## src/rtl/icache_pkg.sv

```systemverilog
// Shared types and geometry for the direct-mapped instruction cache.
package icache_pkg;

  typedef enum logic [1:0] {
    IDLE,
    MEM_READ,
    UPDATE
  } state_t;

  localparam int LINE_BYTES     = 16;
  localparam int OFFSET_BITS    = 4;
  localparam int DEF_INDEX_BITS = 3;
  localparam int DEF_ADDR_BITS  = 10;
  localparam int TAG_BITS       = DEF_ADDR_BITS - DEF_INDEX_BITS - OFFSET_BITS;
  localparam int BLK_ADDR_BITS  = DEF_ADDR_BITS - OFFSET_BITS;

endpackage

```

## src/rtl/icache_ctrl.sv

```systemverilog
// Miss-handling FSM: issues the block read, waits out mem_busywait, then
// requests a one-cycle line fill.
module icache_ctrl
  import icache_pkg::*;
#(
  parameter int BLK_W = BLK_ADDR_BITS
) (
  input  logic             clk,
  input  logic             rst_n,
  input  logic             hit,
  input  logic [BLK_W-1:0] blk_addr,
  input  logic             mem_busywait,
  output logic             mem_read,
  output logic [BLK_W-1:0] mem_address,
  output logic             capture,
  output logic             fill_en,
  output logic             idle
);

  state_t state;

  always_ff @(posedge clk or negedge rst_n) begin
    if (!rst_n) begin
      state       <= IDLE;
      mem_read    <= 1'b0;
      mem_address <= '0;
    end else begin
      case (state)
        IDLE: begin
          if (!hit) begin
            state       <= MEM_READ;
            mem_read    <= 1'b1;
            mem_address <= blk_addr;
          end
        end
        MEM_READ: begin
          if (!mem_busywait) begin
            state    <= UPDATE;
            mem_read <= 1'b0;
          end
        end
        UPDATE:  state <= IDLE;
        default: state <= IDLE;
      endcase
    end
  end

  assign capture = (state == MEM_READ) && !mem_busywait;
  assign fill_en = (state == UPDATE);
  assign idle    = (state == IDLE);

endmodule

```

## src/rtl/icache.sv

```systemverilog
// Direct-mapped read-only instruction cache with a block-read memory port.
// Optional hit/miss counters are enabled by defining ICACHE_STATS_EN.
module icache
  import icache_pkg::*;
#(
  parameter int INDEX_BITS = DEF_INDEX_BITS,
  parameter int ADDR_BITS  = DEF_ADDR_BITS
) (
  input  logic                       CLK,
  input  logic                       RESET,
  input  logic [31:0]                PC,
  output logic [31:0]                INSTRUCTION,
  output logic                       BUSYWAIT,
  output logic                       mem_read,
  output logic [ADDR_BITS-5:0]       mem_address,
  input  logic [LINE_BYTES*8-1:0]    mem_readdata,
  input  logic                       mem_busywait
`ifdef ICACHE_STATS_EN
  ,
  output logic [31:0]                hit_count,
  output logic [31:0]                miss_count
`endif
);

  localparam int LINES = 1 << INDEX_BITS;
  localparam int TAG_W = ADDR_BITS - INDEX_BITS - OFFSET_BITS;
  localparam int BLK_W = ADDR_BITS - OFFSET_BITS;

  logic [LINE_BYTES*8-1:0] data_array [LINES];
  logic [TAG_W-1:0]        tag_array  [LINES];
  logic [LINES-1:0]        valid;
  logic [LINE_BYTES*8-1:0] fill_line;

  logic [INDEX_BITS-1:0] index;
  logic [TAG_W-1:0]      tag;
  logic [1:0]            word_sel;
  logic                  hit, capture, fill_en, idle;
  logic [LINE_BYTES*8-1:0] line;
  logic [31:0]           word;
  logic                  unused_pc;

  assign index     = PC[OFFSET_BITS+INDEX_BITS-1:OFFSET_BITS];
  assign tag       = PC[ADDR_BITS-1:OFFSET_BITS+INDEX_BITS];
  assign word_sel  = PC[3:2];
  assign unused_pc = ^{PC[31:ADDR_BITS], PC[1:0]};
  assign hit       = valid[index] && (tag_array[index] == tag);
  assign BUSYWAIT  = !idle || !hit;

  icache_ctrl #(.BLK_W(BLK_W)) u_ctrl (
    .clk          (CLK),
    .rst_n        (RESET),
    .hit          (hit),
    .blk_addr     ({tag, index}),
    .mem_busywait (mem_busywait),
    .mem_read     (mem_read),
    .mem_address  (mem_address),
    .capture      (capture),
    .fill_en      (fill_en),
    .idle         (idle)
  );

  // Big-endian word assembly: byte 4w of the line lands in bits [31:24].
  always_comb begin
    line = data_array[index];
    word = '0;
    for (int unsigned b = 0; b < 4; b++)
      word[31-8*b -: 8] = line[(4*int'(word_sel)+int'(b))*8 +: 8];
    INSTRUCTION = hit ? word : '0;
  end

  always_ff @(posedge CLK) begin
    if (capture) fill_line <= mem_readdata;
    if (fill_en) begin
      data_array[mem_address[INDEX_BITS-1:0]] <= fill_line;
      tag_array[mem_address[INDEX_BITS-1:0]]  <= mem_address[BLK_W-1:INDEX_BITS];
    end
  end

  always_ff @(posedge CLK or negedge RESET) begin
    if (!RESET)       valid <= '0;
    else if (fill_en) valid[mem_address[INDEX_BITS-1:0]] <= 1'b1;
  end

`ifdef ICACHE_STATS_EN
  logic [ADDR_BITS-1:0] last_pc;
  logic                 hit_ev, miss_ev;

  // A miss also marks its PC as counted so the post-fill hit is not a new access.
  assign miss_ev = idle && !hit;
  assign hit_ev  = idle && hit && (PC[ADDR_BITS-1:0] != last_pc);

  always_ff @(posedge CLK or negedge RESET) begin
    if (!RESET) begin
      hit_count  <= '0;
      miss_count <= '0;
      last_pc    <= '0;
    end else begin
      if (hit_ev || miss_ev) last_pc <= PC[ADDR_BITS-1:0];
      if (hit_ev && hit_count != '1)   hit_count  <= hit_count + 32'd1;
      if (miss_ev && miss_count != '1) miss_count <= miss_count + 32'd1;
    end
  end
`endif

endmodule

```

## config.mk

```make
export PLATFORM = asap7
export DESIGN_NAME = icache
export DESIGN_NICKNAME = d
export VERILOG_FILES = /design/src/rtl/icache_pkg.sv /design/src/rtl/icache_ctrl.sv /design/src/rtl/icache.sv
export SDC_FILE = /design/constraint.sdc
export NUM_CORES = 1
export LEC_CHECK = 0
export BUFFER_PORTS_ARGS = -buffer_cell BUFx2_ASAP7_75t_R
export CAP_MARGIN = 20
export CELL_PAD_IN_SITES_DETAIL_PLACEMENT = 1
export CELL_PAD_IN_SITES_GLOBAL_PLACEMENT = 1
export CORE_MARGIN = 3
export CORE_UTILIZATION = 50
export CORNER = TC
export CTS_CLUSTER_DIAMETER = 8
export CTS_CLUSTER_SIZE = 40
export DETAILED_ROUTE_END_ITERATION = 10
export GPL_TIMING_DRIVEN = 0
export PLACE_DENSITY_LB_ADDON = 0.1
export SLEW_MARGIN = 20
export SYNTH_ARGS = -nofsm -noshare
export SYNTH_HDL_FRONTEND = slang
export SYNTH_SLANG_ARGS = --single-unit
```

## constraint.sdc

```tcl
# times in ps, capacitances in fF
create_clock -name CLK -period 351 [get_ports CLK]
set_input_delay 17.55 -clock CLK [delete_from_list [all_inputs] [get_ports CLK]]
set_output_delay 17.55 -clock CLK [all_outputs]
set_load 5 [all_outputs]
```

* Word level (Yosys, flattened, before mapping)
Memory sizes are Yosys's and may differ from the RTL's. Index checks and enable logic that the tools add are counted.
Word-level totals: input bits 163, ROM bits 0, latch bits 0, bits in registers 145, memories kept 2, bits in writable memories 1048
Operators by class: $lt $le $gt $ge 3, reductions and logical operators 12, shifts and indexed selects 4, bitwise gates (word level) 2, equality and inequality tests 5, div/mod/pow operators 0, muxes and demuxes 13, add/subtract/negate cells 3, multiply operators 0
Memories:
- data_array | words 8, width 128, rd ports 1, clocked after memory_dff 0, write ports 1, line icache.sv:29 | logic [LINE_BYTES*8-1:0] data_array [LINES];
- tag_array | words 8, width 3, rd ports 1, clocked after memory_dff 0, write ports 1, line icache.sv:30 | logic [TAG_W-1:0] tag_array [LINES];
Operator list (count):
- indexed part select 128 x 9 -> 8 bit | 3
- indexed part select 128 x 8 -> 8 bit | 1
- two-way mux 32 bit | 1
- adder 4 x 2 -> 5 bit, second input constant | 2
- < comparator 3 x 4 -> 1 bit, second input constant | 2
- bitwise OR 8 bit | 1
- two-way mux 1 bit | 6
- adder 4 x 1 -> 5 bit, second input constant | 1
- two-way mux 2 bit | 2
- inequality test 2 bit, second input constant | 2
- case mux 2 bit (2 select lines) | 1
- AND reduction 2 bit | 2
- binary-select mux 1 bit (select 3 bit) | 1
- demux 1 bit (select 3 bit) | 1
- == test 3 bit | 1
- >= comparator 3 x 1 -> 1 bit, second input constant | 1
- logical AND 1 bit | 3
- logical NOT 1 bit | 3
- AND reduction 3 bit | 1
- == test 2 x 1 -> 1 bit, second input constant | 1
- == test 2 bit, second input constant | 1
- logical NOT 2 bit | 1
- case mux 1 bit (2 select lines) | 1
- nonzero test 2 bit | 1
- 2 further kinds | 2

* Depth between registers and ports, before layout
Gate-level depths: netlist (run 1).
depth after elaboration 5, mapped depth 10, depth with buffers taken out 7

* Cells and area by module
From an unflattened synthesis (run 1), not the netlist that was laid out.
Unflattened totals: cells, all modules 5887, area total of the unflattened synthesis 792.875 sq um
By module, submodules not included:
- icache | area an instance 786.489 sq um, times used 1, cells an instance 5841
- icache_ctrl | area an instance 6.386 sq um, times used 1, cells an instance 46

* Least setup slack after synthesis (run 1)
OpenSTA, ideal clock, no wires.
path kind register -> register, start reg u_ctrl.mem_address[2], end mem data_array[4][100] in the netlist's numbering, cell stages (with the launch flop) 9, arrival 299.5 ps, buffers on the path 3, clock period less this slack 305.2 ps, setup slack 45.8 ps, library setup time 5.7 ps, path through DFFASRHQNx1 INVx1 AND3x1 AND3x1 BUFx2 BUFx2 BUFx2 NAND2x1 OA21x2
RTL lines:
- start: declaration | line icache_ctrl.sv:14 | output logic [BLK_W-1:0] mem_address,
- start signal: assignment | line icache_ctrl.sv:33 | mem_address <= blk_addr;
- end: declaration | line icache.sv:29
Straight into the memory's write port.

* Worst setup path in the final report (run 1)
start mem tag_array[2][1] in the netlist's numbering, end out INSTRUCTION[26]
On the way: word-level cells in the longest chain between the ends 4
RTL lines:
- start: declaration | line icache.sv:30
- memory read (8 x 3 bit)
- == test 3 bit | line icache.sv:46 | assign hit = valid[index] && (tag_array[index] == tag);
- logical AND 1 bit | line icache.sv:46
- two-way mux 32 bit | line icache.sv:68 | INSTRUCTION = hit ? word : '0;
- end: declaration | line icache.sv:12 | output logic [31:0] INSTRUCTION,
Every way passes these cells.

==> metrics, run 1 <==
FMAX 2225 MHz; CP delay by family, top simple AND/OR/NAND/NOR gates; CP peak stage delay 57 ps; Clk pin slew, worst setup/hold paths around 16 ps; Core Util, Final 0.5959; Gate Count Post-Synth around 6300; P per Cell Area between 15000 and 20000 nW/um2; vias per cell a little over 8; I/O Buffers approximately 180; slowest CP cell DFFHQNx1; total global-route track usage 0.1481; post-route cell area between 900 and 1000 um2; Worst-Skew Late Latency roughly 120 ps; Simple-Gate Fraction of Synth Area 0.2368; 1st-pass router iterations 5; height of the die roughly 46 um; Worst VDD drop 0.005801 V; Synth-to-Final Area Change 17.75%; antenna cells 0; largest family of logic cells by synthesized area compound AO/OA/AOI/OAI gates; GRT overflow 0; WP buf/inv 2; failing checks negative setup slack; Compound-Gate Fraction of Synth Area 0.2433; Setup Crit Path Kind flop to primary output; Synth Area per Inst between 0.1 and 0.15 um2; Worst Path Required 333 ps; TNS Setup -3465 ps; CTS max path bufs 3; CTS sink cnt between 1000 and 1500; Setup Skew between 15 and 20 ps; final setup fails between 70 and 80; status finished with violations; synth warn 1; Min-Delay Path Class primary input to flop; RSZ-0062 raised after global routing yes; fraction of layout cells with a size suffix above 1 0.4611; fin crit period roughly 450 ps; Crit. End Element primary output; register area share after synthesis 0.4341; die area 2127 um2; Hold WS approximately 14 ps; worst path cell trace NAND2x1 -> OA211x2 -> OR3x1 -> OA21x2 -> XNOR2x2 -> AND3x4 -> BUFx6f -> AND3x4 -> BUFx6f; xor and xnor fraction of the mapped netlist area 0.0003986; R2R setup slack -30 ps; Unique masters post-synth 28; final net count approximately 7500; Placer Congestion ~0.66; DRT Wirelength 27.23 mm; largest net degree at the start of global routing 28; number of global-route vias before repair ~57000; Final Hold Fails 0; ys async rst share 0.01425; Crit Path Max Fanout 7; ANT nets after route 0; HPWL after DPL ~19 mm; Slew Viols, Final 0; First DRT Iteration DRCs approximately 1100; Worst EP arrival roughly 430 ps; slew margin rel. 0.4910; # IOs a little over 200; Main synth FF type DFFHQNx1; Worst-Margin Slew 162.9 ps; Max Cap Viol 0; num rows ~150; Post-DP Area 829.0 um2; DR vias 63630; Clock Root Buffer BUFx8; synthesis-stage register bit count between 1000 and 1500; DRC viols 0; TritonCTS clock tree done; routed length per instance 3.483 um; Starting Density 0.5060; H-tree levels 3; worst setup margin -98.50 ps; Adder-Cell Fraction of Synth Area 0; Final Cycle Share 1.281; die width 46.12 um; first-pass GRT wire length roughly 38 mm; Worst setup SP type flop; synthesized area between 800 and 900 um2; core area about 1600 um2; cts bufs inserted 90; Static Leak just under 900 nW
state kept, by name, indices dropped and copies added, names as in the netlist:
name and cells:
valid 8, tag_array 24, u_ctrl.mem_read 1, data_array 1024, fill_line 128, u_ctrl.mem_address 6
u_ctrl.state 2
tightest hold or removal path, cell delays in order:
cell,delay [ps]
BUFx2,15
BUFx2,17
BUFx2,18
BUFx2,18
BUFx2,18
BUFx2,19
AO21x1,21
metrics by stage:
stage	power [mW]	worst slack, ps	std cells
after floorplan	13.03	45.77	6291
after global placement	13.84	-77.23	6835
after detailed placement	13.95	-78.52	6835
after CTS	18.08	-103.6	7811
after global routing	18.67	-110.5	7818
final	18.25	-98.50	7818
layout make-up:
| class | count | area (um2) |
|---|---|---|
| Sequential cell | 1193 | 349.4 |
| Multi-Input combinational cell | 3957 | 390.6 |
| Clock buffer | 101 | 30.28 |
| Inverter | 503 | 22.05 |
| Buffer | 619 | 49.92 |
| Fill cell | 11540 | 642.7 |
| Tap cell | 368 | 10.73 |
| Clock inverter | 69 | 18.27 |
| Timing Repair Buffer | 991 | 75.68 |
| Tie cell | 17 | 0.7436 |
synth_stat cells, types with 2 or more instances:
cell            n  area [um2]
BUFx6f         16       2.333
BUFx2         590       43.01
BUFx3          14       1.225
AND2x2        582       50.91
INVx1         502       21.96
AND3x1        145       12.68
NOR2x1        129       11.28
OAI21x1        32       3.732
OA21x2        509       51.95
AOI21x1       546       63.69
NAND2x1      1014       88.70
AO22x1          6      0.7873
DFFASRHQNx1    17       6.444
OR3x1         301       26.33
XNOR2x2         2      0.3208
OA211x2       520       60.65
AO21x1        162       14.17
AO33x2          3      0.4374
DFFHQNx1     1176       342.9
repair_timing:
item,CTS,global route
endpoints found under the setup margin,630,700
gates resized for setup,159,161
pin swaps,10,2
hold endpoints to repair,152,0
cloned,1,5
setup buffers,15,3
hold buffers,792,0
final timing paths:
check / startpoint / endpoint / cells after the start
max in group asynchronous: RESET / u_ctrl.mem_address[0] / 8
max: tag_array[2][1] / INSTRUCTION[26] / 9
min reg2reg: data_array[5][75] / data_array[5][75] / 1
max reg2reg: u_ctrl.state[0] / data_array[0][103] / 8
min: mem_readdata[78] / fill_line[78] / 7
min in group asynchronous: RESET / valid[2] / 8
logic make-up after synthesis:
group                     after synthesis
AOI/OAI and AO/OA                    1780
xor gates and xnor gates                2
buffers and inverters                1124
DFF                                  1193
other                                   1
and+or+nand+nor                      2175
power breakdown:
part	switching, mW	internal (mW)
clock network	2.00	2.04
logic	2.98	2.84
registers	0.982	7.41
total	5.96	12.3
routing by layer:
layer | part of all wire | wire (um) | GRT usage
M5 | 0.031 | 832 | 0.03226
M6 | 0.00040 | 11 | 0
M3 | 0.49 | 13360 | 0.3083
M2 | 0.36 | 9842 | 0.3260
M4 | 0.12 | 3159 | 0.05086
M7 | 0.00070 | 19 | 0.0008856
placed cells by master (no fill, tap or decap), types with 113 or more instances in the layout:
cell / n
AND2x2: 582
AOI21x1: 546
DFFHQNx1: 1176
OR3x1: 301
AO21x1: 162
AND3x1: 113
OA211x2: 520
INVx1: 500
BUFx2: 1438
NOR2x1: 129
OA21x2: 509
NAND2x1: 1014
No activity file was read; power rests on OpenSTA's default activity.
==> run 2: changes to the inputs <==
SKIP_CTS_REPAIR_TIMING = 1   (was not set)
TNS_END_PERCENT = 30   (was not set)
==> metrics, run 2 (synthesis gave the netlist of run 1 again) <==
Max Cap Viol 0 (unchanged); HPWL after DPL 18.67 mm (unchanged); commonest cells after routing, fill and taps aside 1386 x BUFx2, 1176 x DFFHQNx1, 1014 x NAND2x1, 582 x AND2x2, 546 x AOI21x1 (was 1438 x BUFx2, 1176 x DFFHQNx1, 1014 x NAND2x1, 582 x AND2x2, 546 x AOI21x1); CTS sink cnt 1193 (unchanged); post-route cell area 938.7 um2 (was 947.6 um2); Clock Root Buffer BUFx8 (unchanged); r2r startpoint u_ctrl.state[1] (was u_ctrl.state[0]); CP peak stage delay 57 ps (about the same); number of global-route vias before repair 52240 (was 57170); DRC viols 0 (unchanged); largest net degree at the start of global routing 28 (unchanged); failing checks negative setup slack (unchanged); Endpoint, Worst Hold fill_line[92] (was fill_line[78]); Worst-Skew Late Latency 116 ps (was 120 ps); num rows 147 (unchanged); I/O Buffers 176 (unchanged); Worst-Margin Slew 159.2 ps (was 162.9 ps); P per Cell Area 19390 nW/um2 (was 19260 nW/um2); Static Leak 876.8 nW (was 891.9 nW); Post-DP Area 829.0 um2 (unchanged); slowest CP cell DFFHQNx1 (unchanged); Worst VDD drop 0.005789 V (was 0.005801 V); DRT Wirelength 27.00 mm (was 27.23 mm); Slew Viols, Final 0 (unchanged); die area 2127 um2 (unchanged); ANT nets after route 0 (unchanged); vias per cell 8.153 (was 8.138); CP delay by family, top simple AND/OR/NAND/NOR gates (unchanged); worst path cell trace NAND2x1 -> AO33x2 -> AO221x1 -> XNOR2x2 -> AND3x4 -> BUFx6f -> AND3x2 -> BUFx4f (was NAND2x1 -> OA211x2 -> OR3x1 -> OA21x2 -> XNOR2x2 -> AND3x4 -> BUFx6f -> AND3x4 -> BUFx6f); 1st-pass router iterations 5 (unchanged); most common cell after layout, fill and taps aside BUFx2 (unchanged); Setup Skew 13.84 ps (was 16.87 ps); status finished with violations (unchanged); total global-route track usage 0.1376 (was 0.1481); reg2reg end fill_line[97] (was data_array[0][103]); slew margin rel. 0.5026 (was 0.4910); cts bufs inserted 90 (unchanged); Min-Delay Path Depth 7 (unchanged); WP buf/inv 2 (unchanged); hold_sp mem_readdata[92] (was mem_readdata[78]); Crit Path Max Fanout 10 (was 7); worst setup margin -99.30 ps (was -98.50 ps); GRT overflow 0 (unchanged); RSZ-0062 raised after global routing yes (unchanged); CTS max path bufs 3 (unchanged); H-tree levels 3 (unchanged); Final Cycle Share 1.283 (was 1.281); first-pass GRT wire length 34.86 mm (was 37.71 mm); Min-Delay Path Class primary input to flop (unchanged); Worst setup SP type flop (unchanged); final setup fails 35 (was 72); fin crit period 450.3 ps (was 449.5 ps); Power Total 18.20 mW (was 18.25 mW); post-route insts no fill 7755 (was 7818); Placer Congestion 0.6573 (unchanged); max reg flops 1024 (unchanged); TritonCTS clock tree done (unchanged); DR vias 63230 (was 63630); # IOs 203 (unchanged); Synth-to-Final Area Change 16.64% (was 17.75%); fill count 11520 (was 11540); register area 349.4 um2 (unchanged); antenna cells 0 (unchanged); Worst EP arrival 433 ps (was 432 ps); First DRT Iteration DRCs 1123 (was 1096); path depth of the worst reg2reg path 7 (was 8); core area 1590 um2 (unchanged); fraction of layout cells with a size suffix above 1 0.4562 (was 0.4611); Setup Crit Path Kind flop to primary output (unchanged); TNS Setup -3039 ps (was -3465 ps); die width 46.12 um (unchanged); Core Util, Final 0.5903 (was 0.5959); Clk pin slew, worst setup/hold paths 21 ps (was 16 ps); R2R setup slack -3 ps (was -30 ps); Final Hold Fails 0 (unchanged); height of the die 46.12 um (unchanged); final net count 7472 (was 7535); FMAX 2221 MHz (was 2225 MHz); Crit. End Element primary output (unchanged); routed length per instance 3.481 um (was 3.483 um); Starting Density 0.5060 (unchanged); Worst Path Required 333 ps (about the same); Placed Cells 6835 (unchanged); multi-input logic area 388.4 um2 (was 390.6 um2)
[run 2: power by group]
| group | leakage (nW) | internal [mW] | total (mW) | switching [mW] |
|---|---|---|---|---|
| Sequential | 269 | 7.41 | 8.38 | 0.975 |
| Clock | 63.3 | 2.04 | 4.04 | 2.00 |
| Combinational | 545 | 2.81 | 5.78 | 2.97 |
| Total | 877 | 12.3 | 18.2 | 5.94 |
[run 2: worst max-delay path by stage]
stage / start / cells past startpoint / slack [ps] / endpoint
3_5_place_dp: PC[4] / 11 / -79 / INSTRUCTION[0]
2_1_floorplan: u_ctrl.mem_address[2] / 8 / 46 / data_array[4][100]
4_1_cts: tag_array[7][1] / 9 / -119 / INSTRUCTION[11]
3_3_place_gp: PC[4] / 11 / -77 / INSTRUCTION[12]
6_report: tag_array[6][2] / 8 / -99 / INSTRUCTION[24]
5_1_grt: tag_array[2][1] / 9 / -110 / INSTRUCTION[16]
[run 2: through the flow]
| stage | hold slack [ps] | setup WS [ps] |
|---|---|---|
| global placement | 30.59 | -77.23 |
| CTS | -102.3 | -119.4 |
| global route | -0.7985 | -110.3 |
| floorplan | -3.613 | 45.77 |
| detailed placement | 30.66 | -78.52 |
| finish | 5.360 | -99.30 |
[run 2: area by class of cell]
cell class / instances / area share
Multi-Input combinational cell: 3957 / 0.4138
Clock inverter: 69 / 0.01946
Inverter: 503 / 0.02348
Clock buffer: 101 / 0.03226
Sequential cell: 1193 / 0.3722
Tie cell: 17 / 0.0007921
Tap cell: 368 / 0.01143
Timing Repair Buffer: 927 / 0.07421
Buffer: 620 / 0.05239
[run 2: per-layer routing]
metal / routed length [um] / track usage / up-vias
M7: 36 / 0.002422 / -
M6: 14 / 0.00002889 / 6
M5: 844 / 0.03365 / 20
M4: 3199 / 0.05147 / 512
M3: 13080 / 0.2732 / 3870
M2: 9827 / 0.3104 / 36220
M1: - / - / 22590
[run 2: worst min-delay path, delay by kind of cell]
family          cells  cell delay, ps
compound gates      1              20
buf+inv             6             100
==> run 3: changes to the inputs <==
CELL_PAD_IN_SITES_GLOBAL_PLACEMENT = 2   (was 1)
CORE_UTILIZATION = 42   (was 50)
==> metrics, run 3 (synthesis gave the netlist of run 1 again) <==
CTS max path bufs 3 (unchanged); vias per cell 8.054 (was 8.153); number of global-route vias before repair 51820 (was 52240); Power Total 19.70 mW (was 18.20 mW); worst path cell trace NAND2x1 -> OA211x2 -> OR3x1 -> OA21x2 -> XNOR2x2 -> AND3x4 -> BUFx6f -> AND3x2 -> BUFx3 (was NAND2x1 -> AO33x2 -> AO221x1 -> XNOR2x2 -> AND3x4 -> BUFx6f -> AND3x2 -> BUFx4f); HPWL after DPL 19.71 mm (was 18.67 mm); routed length per instance 3.587 um (was 3.481 um); Setup Skew 13.89 ps (was 13.84 ps); FMAX 2220 MHz (was 2221 MHz); Static Leak 903.7 nW (was 876.8 nW); status finished with violations (unchanged); Sw Share 0.3015 (was 0.3262); P per Cell Area 20650 nW/um2 (was 19390 nW/um2); post-route insts no fill 7754 (was 7755); Worst-Skew Late Latency 106 ps (was 116 ps); Clock Root Buffer BUFx16f (was BUFx8); fill count 12640 (was 11520); most common cell after layout, fill and taps aside BUFx2 (unchanged); CTS sink cnt 1193 (unchanged); Int Pwr 13.76 mW (was 12.26 mW); TritonCTS clock tree done (unchanged); Synth-to-Final Area Change 18.56% (was 16.64%); Final Hold Fails 0 (unchanged); Starting Density 0.4232 (was 0.5060); total global-route track usage 0.1246 (was 0.1376); fraction of layout cells with a size suffix above 1 0.4538 (was 0.4562); first-pass GRT wire length 36.49 mm (was 34.86 mm); height of the die 49.77 um (was 46.12 um); DR vias 62450 (was 63230); Crit. End Element primary output (unchanged); Flop pwr share 0.426 (was 0.460); Clock power frac 0.283 (was 0.222); slowest CP cell DFFHQNx1 (unchanged); slew margin rel. 0.6123 (was 0.5026); cts bufs inserted 111 (was 90); ANT nets after route 0 (unchanged); die width 49.77 um (was 46.12 um); DRC viols 0 (unchanged); DRT Wirelength 27.81 mm (was 27.00 mm); die area 2477 um2 (was 2127 um2); largest net degree at the start of global routing 23 (was 28); worst setup margin -99.51 ps (was -99.30 ps); Worst setup SP type flop (unchanged); Placed Cells 6870 (was 6835); GRT overflow 0 (unchanged); Min-Delay Path Class primary input to asynchronous set/reset pin (was primary input to flop); Slew Viols, Final 0 (unchanged); num rows 161 (was 147); NetSw 5.939 mW (was 5.937 mW); Hold WS 11.96 ps (was 5.360 ps); core area 1901 um2 (was 1590 um2); max reg flops 1024 (unchanged); I/O Buffers 176 (unchanged); H-tree levels 3 (unchanged); Comb power frac 0.291 (was 0.318); Final Cycle Share 1.283 (about the same); final setup fails 34 (was 35); Clk pin slew, worst setup/hold paths 15 ps (was 21 ps); RSZ-0062 raised after global routing yes (unchanged); CP peak stage delay 57 ps (about the same); final net count 7417 (was 7472); Worst EP arrival 433 ps (about the same); # IOs 203 (unchanged); Post-DP Area 830.0 um2 (was 829.0 um2); Crit Path Max Fanout 10 (unchanged); Worst VDD drop 0.008259 V (was 0.005789 V); TNS Setup -3086 ps (was -3039 ps); post-route cell area 954.1 um2 (was 938.7 um2); Setup Crit Path Kind flop to primary output (unchanged); First DRT Iteration DRCs 936 (was 1123); Worst Path Required 333 ps (about the same); failing checks negative setup slack (unchanged); Worst-Margin Slew 124.1 ps (was 159.2 ps); Placer Congestion 0.6200 (was 0.6573); fin crit period 450.5 ps (was 450.3 ps); commonest cells after routing, fill and taps aside 1302 x BUFx2, 1176 x DFFHQNx1, 1014 x NAND2x1, 582 x AND2x2, 546 x AOI21x1 (was 1386 x BUFx2, 1176 x DFFHQNx1, 1014 x NAND2x1, 582 x AND2x2, 546 x AOI21x1); Core Util, Final 0.5018 (was 0.5903); Max Cap Viol 0 (unchanged); pre-CTS setup slack -105.3 ps (was -78.52 ps); 1st-pass router iterations 4 (was 5); antenna cells 0 (unchanged); R2R setup slack -0.2 ps (was -3 ps)
## run 3: cell types whose count changed in the layout (fill, tap and decap cells not counted), sizes merged
cell	change
INV	+10
BUF	-46
## run 3: metal layers
metal	vias to the layer above	GRT usage	wire, um
M5	6	0.02174	675
M1	22500	-	-
M6	0	0	1
M4	433	0.04048	2548
M7	-	0	0
M3	3056	0.2503	13270
M2	36460	0.2929	11320
## run 3: path summary, 6_finish.rpt
| kind | from | end | cells after the start |
|---|---|---|---|
| min reg2reg | data_array[5][114] | data_array[5][114] | 1 |
| min in group CLK | PC[8] | u_ctrl.mem_read | 6 |
| max reg2reg | u_ctrl.state[0] | data_array[1][74] | 7 |
| max in group asynchronous | RESET | valid[6] | 7 |
| min | RESET | u_ctrl.mem_address[3] | 7 |
| max | tag_array[2][1] | INSTRUCTION[17] | 9 |
## run 3: worst max-delay path, delay by kind of cell (launching register included)
family	cells	cell delay, ps
AOI/OAI and AO/OA	2	58
DFF	1	57
buffers and inverters	2	56
xor gates and xnor gates	1	32
and+or+nand+nor	4	114
## run 3: final cells by class
type / instances / area (um2) / area share
multi-input combinational: 3957 / 387.9 / 0.4066
sequential: 1193 / 349.4 / 0.3662
timing repair buffer: 850 / 63.09 / 0.06612
clock buffer: 131 / 52.56 / 0.05509
buffer: 621 / 49.12 / 0.05148
inverter: 503 / 22.05 / 0.02310
clock inverter: 79 / 17.51 / 0.01835
tap: 403 / 11.75 / 0.01232
tie: 17 / 0.7436 / 0.0007793
## run 3: power groups by stage
stage	Combinational [mW]	Sequential, mW	Clock [mW]
6_report	5.73	8.39	5.58
3_5_place_dp	5.46	8.53	0
5_1_grt	5.98	8.48	5.74
4_1_cts	5.49	8.40	5.60
2_1_floorplan	4.60	8.43	0
3_3_place_gp	5.40	8.51	0
